$ cat config.mk
export PLATFORM = ihp-sg13g2
export DESIGN_NAME = glb_core_pcfg_switch
export DESIGN_NICKNAME = d
export VERILOG_FILES = /design/src/rtl/glb_core_pcfg_switch.sv
export SDC_FILE = /design/constraint.sdc
export NUM_CORES = 1
export LEC_CHECK = 0
export BUFFER_PORTS_ARGS = -buffer_cell sg13g2_buf_2
export CAP_MARGIN = 20
export CORE_UTILIZATION = 30
export DETAILED_ROUTE_END_ITERATION = 8
export GPL_ROUTABILITY_DRIVEN = 0
export MAX_ROUTING_LAYER = Metal4
export SETUP_SLACK_MARGIN = 0.05
export SYNTH_ARGS = -nofsm -noshare
export SYNTH_HDL_FRONTEND = slang
export SYNTH_SLANG_ARGS = --single-unit
$ cat constraint.sdc
create_clock -name clk -period 2.8 [get_ports clk]
set_clock_uncertainty 0.1 [all_clocks]
set_input_delay 0.14 -clock clk [delete_from_list [all_inputs] [get_ports clk]]
set_output_delay 0.14 -clock clk [all_outputs]
set_load 0.005 [all_outputs]
$ cat src/rtl/glb_core_pcfg_switch.sv
// Parallel-config stream switch: picks local DMA or west chain, forwards east (1-cycle), buffers to CGRA columns.
// Optional column filter for local delivery: define GLB_PCFG_COL_FILTER_EN.
package glb_pcfg_pkg;
    localparam int CFG_ADDR_WIDTH = 32;
    localparam int CFG_DATA_WIDTH = 32;

    typedef struct packed {
        logic                      cfg_rd_en;
        logic                      cfg_wr_en;
        logic [CFG_ADDR_WIDTH-1:0] cfg_addr;
        logic [CFG_DATA_WIDTH-1:0] cfg_data;
    } cgra_cfg_t;

    typedef struct packed {
        logic [CFG_ADDR_WIDTH-1:0] cfg_addr;
        logic [CFG_DATA_WIDTH-1:0] cfg_data;
    } cfg_payload_t;
endpackage

module glb_core_pcfg_switch
    import glb_pcfg_pkg::*;
#(
    parameter int TILE_SEL_ADDR_WIDTH = 5,
    parameter int FIFO_DEPTH          = 4,
    parameter int COL_LSB             = 8,
    parameter int COL_WIDTH           = 8,
    parameter int COLS_PER_TILE       = 2
) (
    input  logic                           clk,
    input  logic                           reset,
    input  logic [TILE_SEL_ADDR_WIDTH-1:0] glb_tile_id,
    input  logic                           cfg_pc_dma_mode,
    input  cgra_cfg_t                      cgra_cfg_c2sw,
    input  cgra_cfg_t                      cgra_cfg_wsti,
    output cgra_cfg_t                      cgra_cfg_esto,
    output cgra_cfg_t                      cgra_cfg_g2f,
    input  logic                           cgra_cfg_stall,
    output logic                           pcfg_busy,
    output logic                           pcfg_overflow,
    input  logic                           pcfg_overflow_clr
);

    localparam int PTR_W = $clog2(FIFO_DEPTH);
    localparam int CNT_W = PTR_W + 1;

    cgra_cfg_t          w_src;
    cgra_cfg_t          w_sel;
    logic               w_local;
    logic               w_push;
    logic               w_pop;
    logic               w_full;
    logic               w_empty;
    logic               w_wr;
    logic               w_drop;
    logic               w_unused;

    cgra_cfg_t          r_esto;
    cgra_cfg_t          r_g2f;
    cfg_payload_t       r_mem [FIFO_DEPTH];
    logic [PTR_W-1:0]   r_wr_ptr;
    logic [PTR_W-1:0]   r_rd_ptr;
    logic [CNT_W-1:0]   r_count;
    logic               r_overflow;

    // NOTE: every always_comb output gets a default first so no path leaves it unassigned (no latch).
    always_comb begin
        w_src = cfg_pc_dma_mode ? cgra_cfg_c2sw : cgra_cfg_wsti;
        w_sel = '0;
        if (w_src.cfg_wr_en) begin
            w_sel.cfg_wr_en = 1'b1;
            w_sel.cfg_addr  = w_src.cfg_addr;
            w_sel.cfg_data  = w_src.cfg_data;
        end
    end

`ifdef GLB_PCFG_COL_FILTER_EN
    localparam int COL_SHIFT = $clog2(COLS_PER_TILE);
    logic [COL_WIDTH-1:0] w_col;
    assign w_col    = w_sel.cfg_addr[COL_LSB +: COL_WIDTH];
    assign w_local  = (32'(w_col >> COL_SHIFT) == 32'(glb_tile_id));
    assign w_unused = w_src.cfg_rd_en;
`else
    assign w_local  = 1'b1;
    assign w_unused = ^{w_src.cfg_rd_en, glb_tile_id};
`endif

    assign w_full  = (r_count == CNT_W'(FIFO_DEPTH));
    assign w_empty = (r_count == '0);
    assign w_pop   = ~w_empty & ~cgra_cfg_stall;
    assign w_push  = w_sel.cfg_wr_en & w_local;
    // A simultaneous pop frees the slot a push into a full buffer needs.
    assign w_wr    = w_push & (~w_full | w_pop);
    assign w_drop  = w_push & w_full & ~w_pop;

    // NOTE: state registers use non-blocking assignments so all flops update from pre-edge values.
    always_ff @(posedge clk or posedge reset) begin
        if (reset) begin
            r_esto     <= '0;
            r_g2f      <= '0;
            r_wr_ptr   <= '0;
            r_rd_ptr   <= '0;
            r_count    <= '0;
            r_overflow <= 1'b0;
        end else begin
            r_esto <= w_sel;

            r_g2f <= '0;
            if (w_pop) begin
                r_g2f.cfg_wr_en <= 1'b1;
                r_g2f.cfg_addr  <= r_mem[r_rd_ptr].cfg_addr;
                r_g2f.cfg_data  <= r_mem[r_rd_ptr].cfg_data;
                r_rd_ptr        <= r_rd_ptr + 1'b1;
            end

            if (w_wr) begin
                r_wr_ptr <= r_wr_ptr + 1'b1;
            end

            case ({w_wr, w_pop})
                2'b10:   r_count <= r_count + 1'b1;
                2'b01:   r_count <= r_count - 1'b1;
                default: r_count <= r_count;
            endcase

            if (w_drop) begin
                r_overflow <= 1'b1;
            end else if (pcfg_overflow_clr) begin
                r_overflow <= 1'b0;
            end
        end
    end

    // NOTE: buffer storage has no reset; validity is tracked by the reset count and pointers.
    always_ff @(posedge clk) begin
        if (w_wr) begin
            r_mem[r_wr_ptr] <= '{cfg_addr: w_sel.cfg_addr, cfg_data: w_sel.cfg_data};
        end
    end

    assign cgra_cfg_esto = r_esto;
    assign cgra_cfg_g2f  = r_g2f;
    assign pcfg_busy     = (r_count != '0) | r_esto.cfg_wr_en;
    assign pcfg_overflow = r_overflow;

endmodule

* Word level (Yosys, flattened, before mapping)
Memory sizes are Yosys's and may differ from the RTL's.
Cells that the tools add are included.
** Storage, ports and cells
- Memories kept :: 1
- Output and inout bits :: 134
- RAM bits :: 256
- Input bits :: 142
- Register bits :: 138
- Latch bits :: 0
- Bits in read-only memories :: 0
- Word-level logic and storage cells :: 40
** Memory list
- r_mem :: words 4, width 64, rd ports 1, clocked after memory_dff 0, write ports 1, RTL line 59 : cfg_payload_t r_mem [FIFO_DEPTH];
** Cells by class
- Div/mod/pow operators :: 0
- Order comparisons :: 0
- Shifts and indexed selects :: 0
- Reductions and logical operators :: 4
- Multiply operators :: 0
- Muxes and demuxes :: 8
- Equality and inequality tests :: 3
- Add/subtract/negate cells :: 4
- Bitwise logic cells :: 10
** Operator list (number)
- $mux 65 :: 3
- $pmux 3 s2 :: 1
- $add 2x1->2 const B :: 2
- $and 1x1->1 :: 4
- $mux 1 :: 4
- $not 1->1 :: 4
- $reduce_bool 2->1 :: 2
- $add 3x1->3 const B :: 1
- $eq 3x3->1 const B :: 1
- $logic_not 3->1 :: 1
- $reduce_bool 3->1 :: 1
- $sub 3x1->3 const B :: 1
- $eq 2x1->1 const B :: 1
- $eq 2x2->1 const B :: 1
- $or 1x1->1 :: 2

* Longest topological paths before layout
Gate-level depths: netlist of run 1.
- Depth in word-level cells :: 7
- Mapped depth :: 9
- Gate-level depth less buffers :: 4

* Least setup slack after synthesis of run 1
No wires, ideal clock.
- Kind :: input to register
- Start point :: input port cgra_cfg_stall
- End point :: memory r_mem[3][17] (netlist name)
- Buffers on the path :: 5
- Required time :: 2.580 ns
- Path slack :: 1.685 ns
- Data arrival time :: 0.895 ns
- Library setup time :: 0.120 ns
- Stages :: 9
- Cells stage by stage :: buf_16 > and2_2 > buf_8 > a221oi_1 > buf_2 > buf_16 > buf_16 > nor2_1 > a21oi_2
** Between the ends
- Cells in the longest elaborated chain, start to end :: 6
** Ends and longest elaborated chain
- start, declared :: RTL line 37 : input logic cgra_cfg_stall,
- $not 1->1 :: RTL line 89 : assign w_pop = ~w_empty & ~cgra_cfg_stall;
- $and 1x1->1 :: RTL line 89
- $or 1x1->1 :: RTL line 92 : assign w_wr = w_push & (~w_full | w_pop);
- $and 1x1->1 :: RTL line 92
- $mux 1 :: RTL line 135 : if (w_wr) begin
- $mux 1 (not written as such) :: RTL line 136 : r_mem[r_wr_ptr] <= '{cfg_addr: w_sel.cfg_addr, cfg_data: w_sel.cfg_data};
- end, declared :: RTL line 59
No other way between the ends.

* Worst setup path in the final report of run 1
- Start point :: register r_count[0]
- End point :: memory r_mem[0][2] (netlist name)
** Between the ends
- Cells in the longest elaborated chain, start to end :: 7
- Elaborated cells between the ends (all ways) :: 9
- Classes of those cells :: 1 x eq/ne; 2 x mux; 5 x bitwise; 1 x reduce/logical
** Ends and longest elaborated chain
- start, declared :: RTL line 62 : logic [CNT_W-1:0] r_count;
- start signal, assigned :: RTL line 120 : 2'b10: r_count <= r_count + 1'b1;
- start signal, assigned :: RTL line 121 : 2'b01: r_count <= r_count - 1'b1;
- start signal, assigned :: RTL line 122 : default: r_count <= r_count;
- $logic_not 3->1 :: RTL line 88 : assign w_empty = (r_count == '0);
- $not 1->1 :: RTL line 89
- $and 1x1->1 :: RTL line 89
- $or 1x1->1 (*) :: RTL line 92
- $and 1x1->1 (*) :: RTL line 92
- $mux 1 (*) :: RTL line 135
- $mux 1 (not written as such) (*) :: RTL line 136
Every way passes the cells marked *; elsewhere a longest branch is shown, timed or not.

==> results of run 1 <==
power by group through the flow:
stage          registers, W  clock network [W]  logic [W]
2_1_floorplan        0.0114                  0    0.00444
3_3_place_gp         0.0116                  0    0.00495
3_5_place_dp         0.0117                  0    0.00508
4_1_cts              0.0116            0.00520    0.00512
5_1_grt              0.0118            0.00539    0.00555
6_report             0.0116            0.00514    0.00502
registers in the layout, summed over array words and instances (netlist names):
register	cells
r_rd_ptr	2
r_wr_ptr	2
r_count	3
pcfg_overflow	1
r_mem	256
cgra_cfg_esto	65
cgra_cfg_g2f	65
cell usage in the layout (no fill, tap or decap), types with 35 or more instances in the layout:
cell type,n
sg13g2_a21oi_1,35
sg13g2_a21oi_2,224
sg13g2_a22oi_1,64
sg13g2_and2_1,67
sg13g2_buf_1,145
sg13g2_buf_16,66
sg13g2_buf_2,288
sg13g2_dfrbpq_1,394
sg13g2_inv_1,67
sg13g2_mux4_1,64
sg13g2_nor2_1,73
sg13g2_nor2_2,186
sg13g2_tiehi,256
worst max-delay path: stages (launching register included):
cell and delay, ns:
sg13g2_dfrbpq_1 0.25, sg13g2_nor2_2 0.12, sg13g2_a221oi_1 0.70, sg13g2_buf_4 0.34, sg13g2_buf_1 0.25, sg13g2_nor2_1 0.08, sg13g2_a21oi_1 0.06
worst min-delay path by stage:
| stage | to | slack (ns) | cells past startpoint |
|---|---|---|---|
| after floorplan | pcfg_overflow | 0.12 | 1 |
| after global placement | pcfg_overflow | 0.19 | 2 |
| after detailed placement | pcfg_overflow | 0.19 | 2 |
| after CTS | cgra_cfg_esto[64] | 0.001 | 2 |
| after global routing | cgra_cfg_esto[0] | 0.01 | 3 |
| final | cgra_cfg_esto[64] | 0.05 | 2 |
layer usage:
metal   global-route usage  wire length, um  up-vias
Metal5                   -                0        -
Metal4           0.0003757              475        0
Metal3              0.1025            29090       90
Metal2              0.1380            32520     4968
Metal1                   -                -     5968
through the flow:
step	instance area (um^2)	worst slack [ns]	util	total power [W]	cells
after floorplan	34830	1.148	-	0.01583	1639
after detailed placement	35610	0.7088	0.3269	0.01675	1910
after CTS	38630	0.7184	0.3547	0.02193	1978
after global routing	38640	0.5563	0.3547	0.02270	1979
final	38640	0.7619	0.3547	0.02175	1979
after global placement	35610	0.6801	0.3269	0.01653	1910
kinds of logic (layout without fill, tap and decap cells):
logic type | Yosys count | count (layout) | synth area share
flip-flops | 394 | 394 | 0.5854
buffers and inverters | 236 | 575 | 0.1024
other | 2 | 259 | 0.0004403
AO/OA/AOI/OAI | 331 | 331 | 0.1324
XOR/XNOR | 4 | 4 | 0.001761
multiplexers | 66 | 66 | 0.07507
AND/OR/NAND/NOR | 350 | 350 | 0.1025
repair_timing:
item                                   in CTS  in global routing
endpoints found under the hold margin       2                  0
setup buffers                               0                  0
hold buffers                                2                  0
layout make-up:
cell class / instances / share of cell area
flip-flops and latches: 394 / 0.4996
inverters: 68 / 0.009627
diodes: 1 / 0.0001409
tie cells: 258 / 0.04846
multi-input cells: 751 / 0.2661
clock buffers: 66 / 0.07748
repair buffers: 441 / 0.09866
==> Flow_metrics.wiki, run 1 <==
{| class="wikitable"
! Metric !! Value
|-
| Time the final worst path needs with I/O delays and setup || 2.038 ns
|-
| ANT nets after route || 0
|-
| Top cell type's share of synthesized area || 0.5854
|-
| Gate count after technology mapping || 1,383
|-
| Drc violations || 0
|-
| Area growth from synthesis to layout || 17.19%
|-
| FILL cells || 6,702
|-
| Reg-to-reg endpoint || r_mem[0][2]
|-
| NetSw || 0.004938 W
|-
| Via count of the first global-routing pass || 12,340
|-
| Worst voltage drop across the vdd grid || 0.007104 V
|-
| Sw Ratio || 0.2271
|-
| Gate power share || 0.231
|-
| Via Count || 11,030
|-
| Power density of the placed cells || 562.8 nW/um^2
|-
| Die extent in y || 366.5 um
|-
| Leading post-synthesis cells by cell area || sg13g2_dfrbpq_1, sg13g2_a21oi_2, sg13g2_mux4_1
|-
| GRT Overall Usage || 0.08195
|-
| Max_slew headroom || 0.6596
|-
| Max-cap viol count || 0
|-
| Number of I/O port buffers || 266
|-
| Most numerous cell types in the synthesized netlist || sg13g2_dfrbpq_1, sg13g2_a21oi_2, sg13g2_nor2_2
|-
| Initial Utilization || 0.3027
|-
| Clock Power Share || 0.236
|-
| Number of failing hold endpoints at the final stage || 0
|-
| Net count of the finished layout || 2,115
|-
| Count of distinct cell types in the synthesized netlist || 32
|-
| Maximum net fanout on the critical path || 8
|-
| N_taps || 0
|-
| Area of the multi-input gates || 10,280 um^2
|-
| Final-report setup violation count || 0
|-
| Post-cts resize count || 0
|-
| Buffer levels on the longest clock path || 3
|-
| Number of search-and-repair iterations in the first detailed-routing pass || 6
|-
| Worst hold slack after final layout || 0.05255 ns
|-
| Placeable core region || 108,900 um^2
|-
| Clock transition at the registers of the reported paths || 0.03 ns
|-
| CTS root buf || sg13g2_buf_16
|-
| Synth area leader || sg13g2_dfrbpq_1
|-
| Max Transition Viols Final || 0
|-
| Per-cell routed wire length || 31.37 um
|-
| Fmax || 0.4907 GHz
|-
| Overall die area || 134,300 um^2
|-
| Layout cell share with drive strength beyond 1 || 0.3903
|-
| First-pass GRT wire length || 92,550 um
|-
| Register area share after synthesis || 0.5854
|-
| Origin of the worst min-delay path || cgra_cfg_c2sw[64]
|-
| Cell-internal power || 0.01680 W
|-
| TNS Setup || 0 ns
|-
| Critical R2R Launch || r_count[0]
|-
| Syn Std Cell Area || 32,970 um^2
|-
| Status || completed
|-
| Sequential cell area || 19,300 um^2
|-
| CTS Buf Count || 59
|-
| Dominant register cell in the synthesized netlist || sg13g2_dfrbpq_1
|-
| Number of max-fanout violations in the final report || 0
|-
| Kind of critical path || flip-flop to flip-flop
|-
| Pin count of the biggest net entering global routing || 9
|-
| Via count normalized by instance count || 5.572
|-
| Data arrival time of the worst path || 2.10 ns
|-
| Sequential group share of total power || 0.533
|-
| Required arrival time at the worst endpoint || 2.86 ns
|-
| Synth warnings || 1
|-
| Number of cells on the worst reg-to-reg path || 6
|-
| Count of state elements after synthesis || 394
|-
| Clk sink count || 394
|-
| Number of antenna violations at the first check in global routing || 1
|-
| Measured slew at the worst slew-check pin || 0.8536 ns
|-
| Launch point of the worst path || r_count[0]
|-
| Initial DRC Count || 386
|-
| Post-Synthesis Mean Instance Area || 23.84 um^2
|-
| Total detailed-routing wirelength || 62,090 um
|-
| Top Ports || 276
|-
| RSZ-0062 raised after global routing || no
|-
| Die span in x || 366.5 um
|-
| Capture point of the critical path || r_mem[0][2]
|-
| Crit path capture type || flip-flop
|-
| Number of rows in the core area || 87
|-
| Grt ovf || 0
|-
| Worst-Skew Late Latency || 0.29 ns
|-
| Clock tree from TritonCTS || built
|-
| Share of the clock period used by the worst path || 0.7279
|-
| H-tree level count || 3
|-
| Leak Pwr || 4674 nW
|-
| Most frequently used cell type in the post-synthesis netlist || sg13g2_dfrbpq_1
|-
| HPWL after detailed placement || 47,940 um
|-
| Flop-to-flop setup slack || 0.76 ns
|-
| Min-Delay Path Class || input pin to flip-flop
|-
| Startpoint types || flip-flop
|}
(Power assumes the default switching activity.)
==> run 2, diff against run 1 <==
--- a/config.mk
+++ b/config.mk
@@ -5,6 +5,7 @@
 export SDC_FILE = /design/constraint.sdc
 export NUM_CORES = 1
 export LEC_CHECK = 0
+export ABC_AREA = 1
 export BUFFER_PORTS_ARGS = -buffer_cell sg13g2_buf_2
 export CAP_MARGIN = 20
 export CORE_UTILIZATION = 30
==> constraint.sdc (replaced) <==
create_clock -name clk -period 1.6 [get_ports clk]
set_clock_uncertainty 0.1 [all_clocks]
set_input_delay 0.08 -clock clk [delete_from_list [all_inputs] [get_ports clk]]
set_output_delay 0.08 -clock clk [all_outputs]
set_load 0.005 [all_outputs]
==> Flow_metrics.wiki, run 2 <==
{| class="wikitable"
! Metric !! Value
|-
| Final-report setup violation count || 0 (unchanged)
|-
| Syn Std Cell Area || 31,010 um^2 (-6.0%)
|-
| Count of antenna diodes in the layout || 0 (-1)
|-
| Area growth from synthesis to layout || 32.24%
|-
| Number of antenna violations at the first check in global routing || 0 (-1)
|-
| Number of failing hold endpoints at the final stage || 0 (unchanged)
|-
| Maximum net fanout on the critical path || 7 (-1)
|-
| Per-cell routed wire length || 24.82 um (-21%)
|-
| Metal4 wire length || 453 um (-4.6%)
|-
| Max Used Layer || Metal4
|-
| CTS Buf Count || 59 (unchanged)
|-
| ANT nets after route || 0 (unchanged)
|-
| Dominant register cell in the synthesized netlist || sg13g2_dfrbpq_1
|-
| Measured slew at the worst slew-check pin || 0.3127 ns (-0.5409 ns)
|-
| Synth area leader || sg13g2_dfrbpq_1
|-
| Total detailed-routing wirelength || 66,310 um (+6.8%)
|-
| Count of state elements after synthesis || 394 (unchanged)
|-
| Time the final worst path needs with I/O delays and setup || 1.470 ns
|-
| Leading post-synthesis cells by cell area || sg13g2_dfrbpq_1, sg13g2_o21ai_1, sg13g2_nand2_1
|-
| Worst-Skew Late Latency || 0.29 ns (about the same)
|-
| Crit path capture type || flip-flop
|-
| Number of cells on the worst hold path || 4 (+2)
|-
| Max Transition Viols Final || 0 (unchanged)
|-
| Max-cap viol count || 0 (unchanged)
|-
| CTS root buf || sg13g2_buf_16
|-
| Initial Utilization || 0.3041 (+0.001381)
|-
| Clk sink count || 394 (unchanged)
|-
| Required arrival time at the worst endpoint || 1.67 ns (-1.19 ns)
|-
| Worst hold slack after final layout || 0.03571 ns (-0.01684 ns)
|-
| Power density of the placed cells || 854.2 nW/um^2 (+52%)
|-
| Via Count || 13,840 (+26%)
|-
| Share of the clock period used by the worst path || 0.9190
|-
| Leading cell type in the layout, fill and taps excluded || sg13g2_dfrbpq_1
|-
| Worst voltage drop across the vdd grid || 0.02657 V (+270%)
|-
| N_taps || 0 (unchanged)
|-
| Pre-CTS setup slack || 0.06107 ns (-0.6477 ns)
|-
| Leak Pwr || 4081 nW (-13%)
|-
| Min setup slack post-route || 0.1296 ns (-0.6323 ns)
|-
| Gate count after technology mapping || 1,855 (+34%)
|-
| TNS Setup || 0 ns (unchanged)
|-
| Max_slew headroom || 0.8753 (+0.2157)
|-
| Most flop-heavy register || r_mem
|-
| Leading cell types in the layout, fill and taps excluded || sg13g2_dfrbpq_1, sg13g2_o21ai_1, sg13g2_nand2_1
|-
| GRT Overall Usage || 0.09247 (+0.01053)
|-
| Number of rows in the core area || 84 (-3.4%)
|-
| Die extent in y || 356.5 um (-2.7%)
|-
| Number of search-and-repair iterations in the first detailed-routing pass || 4 (-2)
|-
| Buffer levels on the longest clock path || 3 (unchanged)
|-
| Number of I/O port buffers || 266 (unchanged)
|-
| Top Ports || 276 (unchanged)
|-
| Post-Synthesis Mean Instance Area || 16.71 um^2 (-30%)
|-
| Net count of the finished layout || 2,809 (+33%)
|-
| HPWL after detailed placement || 49,710 um (+3.7%)
|-
| Top cell type's share of synthesized area || 0.6225 (+0.03706)
|-
| Register area share after synthesis || 0.6225 (+0.03706)
|-
| Data arrival time of the worst path || 1.54 ns (-0.56 ns)
|-
| Clock tree from TritonCTS || built
|-
| Kind of critical path || input pin to flip-flop
|-
| Layout cell share with drive strength beyond 1 || 0.1587 (-0.2316)
|-
| Via count normalized by instance count || 5.180 (-7.0%)
|-
| Synth warnings || 1 (unchanged)
|-
| First-pass GRT wire length || 99,150 um (+7.1%)
|-
| Drc violations || 0 (unchanged)
|-
| Clock transition at the registers of the reported paths || 0.03 ns (about the same)
|-
| Most numerous cell types in the synthesized netlist || sg13g2_dfrbpq_1, sg13g2_o21ai_1, sg13g2_nand2_1
|-
| Routed Metal3 length || 34,680 um (+19%)
|-
| Status || completed
|-
| Number of max-fanout violations in the final report || 0 (unchanged)
|-
| Die span in x || 356.5 um (-2.7%)
|-
| Count of distinct cell types in the synthesized netlist || 21 (-34%)
|-
| Number of cells on the worst reg-to-reg path || 12 (+6)
|-
| Area of all placed cells without fillers || 41,000 um^2 (+6.1%)
|-
| Min-Delay Path Class || input pin to flip-flop
|-
| Power after layout || 0.03503 W (+61%)
|-
| Via count of the first global-routing pass || 14,440 (+17%)
|-
| Startpoint types || input pin
|-
| Grt ovf || 0 (unchanged)
|-
| Initial DRC Count || 524 (+36%)
|-
| H-tree level count || 3 (unchanged)
|-
| RSZ-0062 raised after global routing || yes
|-
| Length of routed wiring on Metal2 || 31,180 um (-4.1%)
|-
| Number of flip-flops in the largest register || 256 (unchanged)
|-
| Overall die area || 127,100 um^2 (-5.4%)
|-
| Standard cell area after detailed placement || 36,480 um^2 (+2.5%)
|-
| Most frequently used cell type in the post-synthesis netlist || sg13g2_dfrbpq_1
|-
| Placeable core region || 102,000 um^2 (-6.4%)
|-
| Fmax || 0.6801 GHz
|-
| Pin count of the biggest net entering global routing || 9 (unchanged)
|}
run 2: cell type report:
cell class	instances	area [um^2]
fillers	6181	60960
flip-flops and latches	394	19300
multi-input cells	1059	9063
repair buffers	626	6298
clock buffers	66	2994
tie cells	258	1872
inverters	269	1475
run 2: power by group:
group	internal, W	switching, W
Sequential	0.0179	0.000741
Combinational	0.00301	0.00449
Clock	0.00599	0.00293
run 2: per-layer routing:
layer	GRT usage	vias to the layer above
Metal1	-	7660
Metal2	0.1391	6070
Metal3	0.1290	111
Metal4	0	0
Metal5	-	-
run 2: final timing paths:
kind                       slack, ns                end         startpoint
setup / recovery                0.13  cgra_cfg_esto[49]    cfg_pc_dma_mode
hold / removal                  0.04  cgra_cfg_esto[32]  cgra_cfg_wsti[32]
setup reg to reg                0.15        r_mem[3][2]         r_count[0]
hold reg to reg                 0.19         r_count[0]         r_count[0]
max in group asynchronous       0.94        r_rd_ptr[0]              reset
min in group asynchronous       0.10   cgra_cfg_g2f[38]              reset
run 2: critical path, stage by stage:
cell and delay [ns]:
sg13g2_buf_2 0.07, sg13g2_or2_1 0.09, sg13g2_nand2_1 0.09, sg13g2_buf_8 0.12
sg13g2_buf_2 0.13, sg13g2_buf_1 0.13, sg13g2_buf_1 0.13, sg13g2_a21oi_1 0.24
sg13g2_dlygate4sd3_1 0.45
run 2: metrics by stage:
stage	utilization	cells
floorplan	-	2111
global placement	0.3578	2515
detailed placement	0.3578	2515
CTS	0.4009	2667
global route	0.4021	2672
finish	0.4021	2672
run 2: kinds of logic (layout without fill, tap and decap cells):
| group | Yosys count | in the layout | share of synthesized area |
|---|---|---|---|
| compound gates | 646 | 646 | 0.1890 |
| simple gates | 408 | 408 | 0.1009 |
| buf+inv | 400 | 961 | 0.08473 |
| flops | 394 | 394 | 0.6225 |
| xor+xnor | 5 | 5 | 0.002341 |
| other cells | 2 | 258 | 0.0004681 |
run 2: timing repair:
| action | in CTS | in global routing |
|---|---|---|
| endpoints found under the hold margin | 46 | 1 |
| setup buffers | 0 | 4 |
| endpoints found under the setup margin | 0 | 66 |
| gates resized for setup | 0 | 16 |
| hold buffers | 86 | 1 |
==> run 3, diff against run 2 <==
--- a/config.mk
+++ b/config.mk
@@ -8,10 +8,12 @@
 export ABC_AREA = 1
 export BUFFER_PORTS_ARGS = -buffer_cell sg13g2_buf_2
 export CAP_MARGIN = 20
-export CORE_UTILIZATION = 30
+export CORE_UTILIZATION = 51
 export DETAILED_ROUTE_END_ITERATION = 8
 export GPL_ROUTABILITY_DRIVEN = 0
+export HOLD_SLACK_MARGIN = 0.08
 export MAX_ROUTING_LAYER = Metal4
+export PLACE_DENSITY = 0.78
 export SETUP_SLACK_MARGIN = 0.05
 export SYNTH_ARGS = -nofsm -noshare
 export SYNTH_HDL_FRONTEND = slang
==> Flow_metrics.wiki, run 3 (synthesis gave the netlist of run 2 again) <==
{| class="wikitable"
! Metric !! Value
|-
| CTS root buf || sg13g2_buf_8
|-
| Worst hold slack after final layout || 0.04780 ns (+0.01210 ns)
|-
| Clock tree from TritonCTS || built
|-
| Post-placement cell count || 2,505 (-0.40%)
|-
| Die extent in y || 281.6 um (-21%)
|-
| Grt ovf || 0 (unchanged)
|-
| Slowest CP cell || sg13g2_dlygate4sd3_1
|-
| Kind of critical path || input pin to flip-flop
|-
| Count of antenna diodes in the layout || 0 (unchanged)
|-
| Worst-Skew Late Latency || 0.33 ns (+0.04 ns)
|-
| Routed Metal3 length || 27,290 um (-21%)
|-
| Top Ports || 276 (unchanged)
|-
| Pin count of the biggest net entering global routing || 9 (unchanged)
|-
| Critical Path Max Stage Delay || 0.50 ns (+0.05 ns)
|-
| Sequential cell area || 19,310 um^2 (about the same)
|-
| Non-filler cells in the finished layout || 2,719 (+1.8%)
|-
| Max-cap viol count || 0 (unchanged)
|-
| Crit path capture type || flip-flop
|-
| Initial DRC Count || 952 (+82%)
|-
| NetSw || 0.008337 W (+2.1%)
|-
| Net count of the finished layout || 2,856 (+1.7%)
|-
| Via Count || 15,160 (+9.5%)
|-
| Overall die area || 79,280 um^2 (-38%)
|-
| Max Transition Viols Final || 0 (unchanged)
|-
| Most flop-heavy register || r_mem
|-
| First-pass GRT wire length || 106,100 um (+7.0%)
|-
| Worst voltage drop across the vdd grid || 0.03193 V (+20%)
|-
| Clk sink count || 394 (unchanged)
|-
| Number of failing hold endpoints at the final stage || 0 (unchanged)
|-
| Sw Ratio || 0.2392 (+0.006112)
|-
| Number of I/O port buffers || 266 (unchanged)
|-
| CP dominant cell by count || sg13g2_buf_1
|-
| Area of all placed cells without fillers || 41,710 um^2 (+1.7%)
|-
| Via count of the first global-routing pass || 15,120 (+4.7%)
|-
| Area of the multi-input gates || 9097 um^2 (+0.38%)
|-
| CTS Buf Count || 59 (unchanged)
|-
| Share of the clock period used by the worst path || 0.9362 (+0.01720)
|-
| Placeable core region || 59,570 um^2 (-42%)
|-
| Via count normalized by instance count || 5.574 (+7.6%)
|-
| Metal4 wire length || 3834 um (+750%)
|-
| Max_slew headroom || 0.8496 (-0.02572)
|-
| Initial Utilization || 0.5205 (+0.2164)
|-
| Cell-internal power || 0.02651 W (-1.3%)
|-
| Measured slew at the worst slew-check pin || 0.3772 ns (+0.06449 ns)
|-
| Power density of the placed cells || 835.4 nW/um^2 (-2.2%)
|-
| N_taps || 0 (unchanged)
|-
| Number of max-fanout violations in the final report || 0 (unchanged)
|-
| FILL cells || 2,596 (-58%)
|-
| Maximum net fanout on the critical path || 8 (+1)
|-
| Final-report setup violation count || 0 (unchanged)
|-
| Leak Pwr || 1451 nW (-64%)
|-
| Fmax || 0.6676 GHz (-1.8%)
|-
| Standard cell area after detailed placement || 36,360 um^2 (-0.34%)
|-
| Sequential group share of total power || 0.535 (+0.004)
|-
| Length of routed wiring on Metal2 || 38,590 um (+24%)
|-
| Die span in x || 281.6 um (-21%)
|-
| Startpoint types || input pin
|-
| Leading cell type in the layout, fill and taps excluded || sg13g2_dfrbpq_1
|-
| Worst path cell trace || buf_2 > or2_1 > nand2_2 > buf_1 > buf_8 > buf_1 > a21oi_1 > dlygate4sd3_1 > buf_1
|-
| Drc violations || 0 (unchanged)
|-
| Gate power share || 0.224 (+0.010)
|-
| Per-cell routed wire length || 25.64 um (+3.3%)
|-
| Number of rows in the core area || 64 (-24%)
|-
| H-tree level count || 3 (unchanged)
|-
| Min-Delay Path Class || input pin to flip-flop
|-
| Required arrival time at the worst endpoint || 1.72 ns (+0.05 ns)
|-
| Buffer levels on the longest clock path || 3 (unchanged)
|-
| Number of antenna violations at the first check in global routing || 0 (unchanged)
|-
| Total detailed-routing wirelength || 69,720 um (+5.1%)
|-
| Area growth from synthesis to layout || 34.53%
|-
| ANT nets after route || 0 (unchanged)
|-
| Leading cell types in the layout, fill and taps excluded || sg13g2_dfrbpq_1, sg13g2_o21ai_1, sg13g2_nand2_1
|-
| Number of search-and-repair iterations in the first detailed-routing pass || 5 (+1)
|-
| Status || completed
|-
| GRT Overall Usage || 0.1531 (+0.06063)
|-
| Clock transition at the registers of the reported paths || 0.03 ns (about the same)
|-
| Time the final worst path needs with I/O delays and setup || 1.498 ns (+0.02752 ns)
|-
| RSZ-0062 raised after global routing || yes
|-
| Number of flip-flops in the largest register || 256 (unchanged)
|-
| Clock Power Share || 0.241 (-0.014)
|-
| Layout cell share with drive strength beyond 1 || 0.1570 (-0.001640)
|-
| Data arrival time of the worst path || 1.62 ns (+0.08 ns)
|-
| HPWL after detailed placement || 48,850 um (-1.7%)
|}
[run 3: changes by cell type in the layout (fill, tap and decap cells not counted), moves of 7 or more]
| cell | previous run | this run |
|---|---|---|
| sg13g2_buf_16 | 66 | 58 |
| sg13g2_dlygate4sd3_1 | 87 | 139 |
| sg13g2_buf_4 | 15 | 23 |
| sg13g2_buf_2 | 319 | 306 |
| sg13g2_buf_8 | 17 | 24 |
[run 3: cell type report]
class                           count  share of cell area
Clock buffer                       66             0.06707
Inverter                          269             0.03536
Multi-Input combinational cell   1059              0.2181
Sequential cell                   394              0.4628
Tie cell                          258             0.04489
Timing Repair Buffer              673              0.1718
[run 3: path summary, 6_finish.rpt]
check,start,to,slack (ns),cells after the start
max,cfg_pc_dma_mode,cgra_cfg_esto[15],0.10,9
min,cgra_cfg_c2sw[48],cgra_cfg_esto[48],0.05,4
max reg2reg,r_count[0],r_mem[3][45],0.17,11
min reg2reg,r_count[0],r_count[0],0.19,1
max in group asynchronous,reset,cgra_cfg_esto[54],0.53,5
min in group asynchronous,reset,cgra_cfg_g2f[2],0.30,3
[run 3: per-layer routing]
| metal | up-vias | track usage | part of all wire |
|---|---|---|---|
| Metal2 | 6876 | 0.2931 | 0.55 |
| Metal1 | 7748 | - | - |
| Metal3 | 531 | 0.1579 | 0.39 |
| Metal4 | 0 | 0.006957 | 0.055 |
| Metal5 | - | - | 0 |
[run 3: stage by stage]
step	TNS [ns]	util	power, W	setup WS, ns
2_1_floorplan	0	-	0.02289	0.4594
3_3_place_gp	-3.115	0.6103	0.02555	-0.1229
3_5_place_dp	-4.799	0.6103	0.02592	-0.1413
4_1_cts	0	0.6965	0.03462	0.02579
5_1_grt	0	0.7002	0.03631	0.04117
6_report	0	0.7002	0.03485	0.1021
[run 3: repair_timing]
| action | CTS | global route |
|---|---|---|
| endpoints found under the setup margin | 60 | 207 |
| endpoints found under the hold margin | 313 | 8 |
| cloned | 0 | 0 |
| gates resized for setup | 3 | 42 |
| pin swaps | 1 | 4 |
| hold buffers | 141 | 5 |
| setup buffers | 2 | 5 |
[run 3: worst max-delay path, delay by kind of cell]
| kind | cells | cell delay (ns) |
|---|---|---|
| AOI/OAI and AO/OA | 1 | 0.32 |
| buffers and inverters | 6 | 1.02 |
| and+or+nand+nor | 2 | 0.17 |
[run 3: power by group through the flow]
stage	Combinational (W)	Clock [W]	Sequential, W
6_report	0.00780	0.00838	0.0187
5_1_grt	0.00870	0.00875	0.0189
4_1_cts	0.00757	0.00839	0.0187
3_5_place_dp	0.00717	0	0.0188
3_3_place_gp	0.00689	0	0.0187
2_1_floorplan	0.00437	0	0.0185
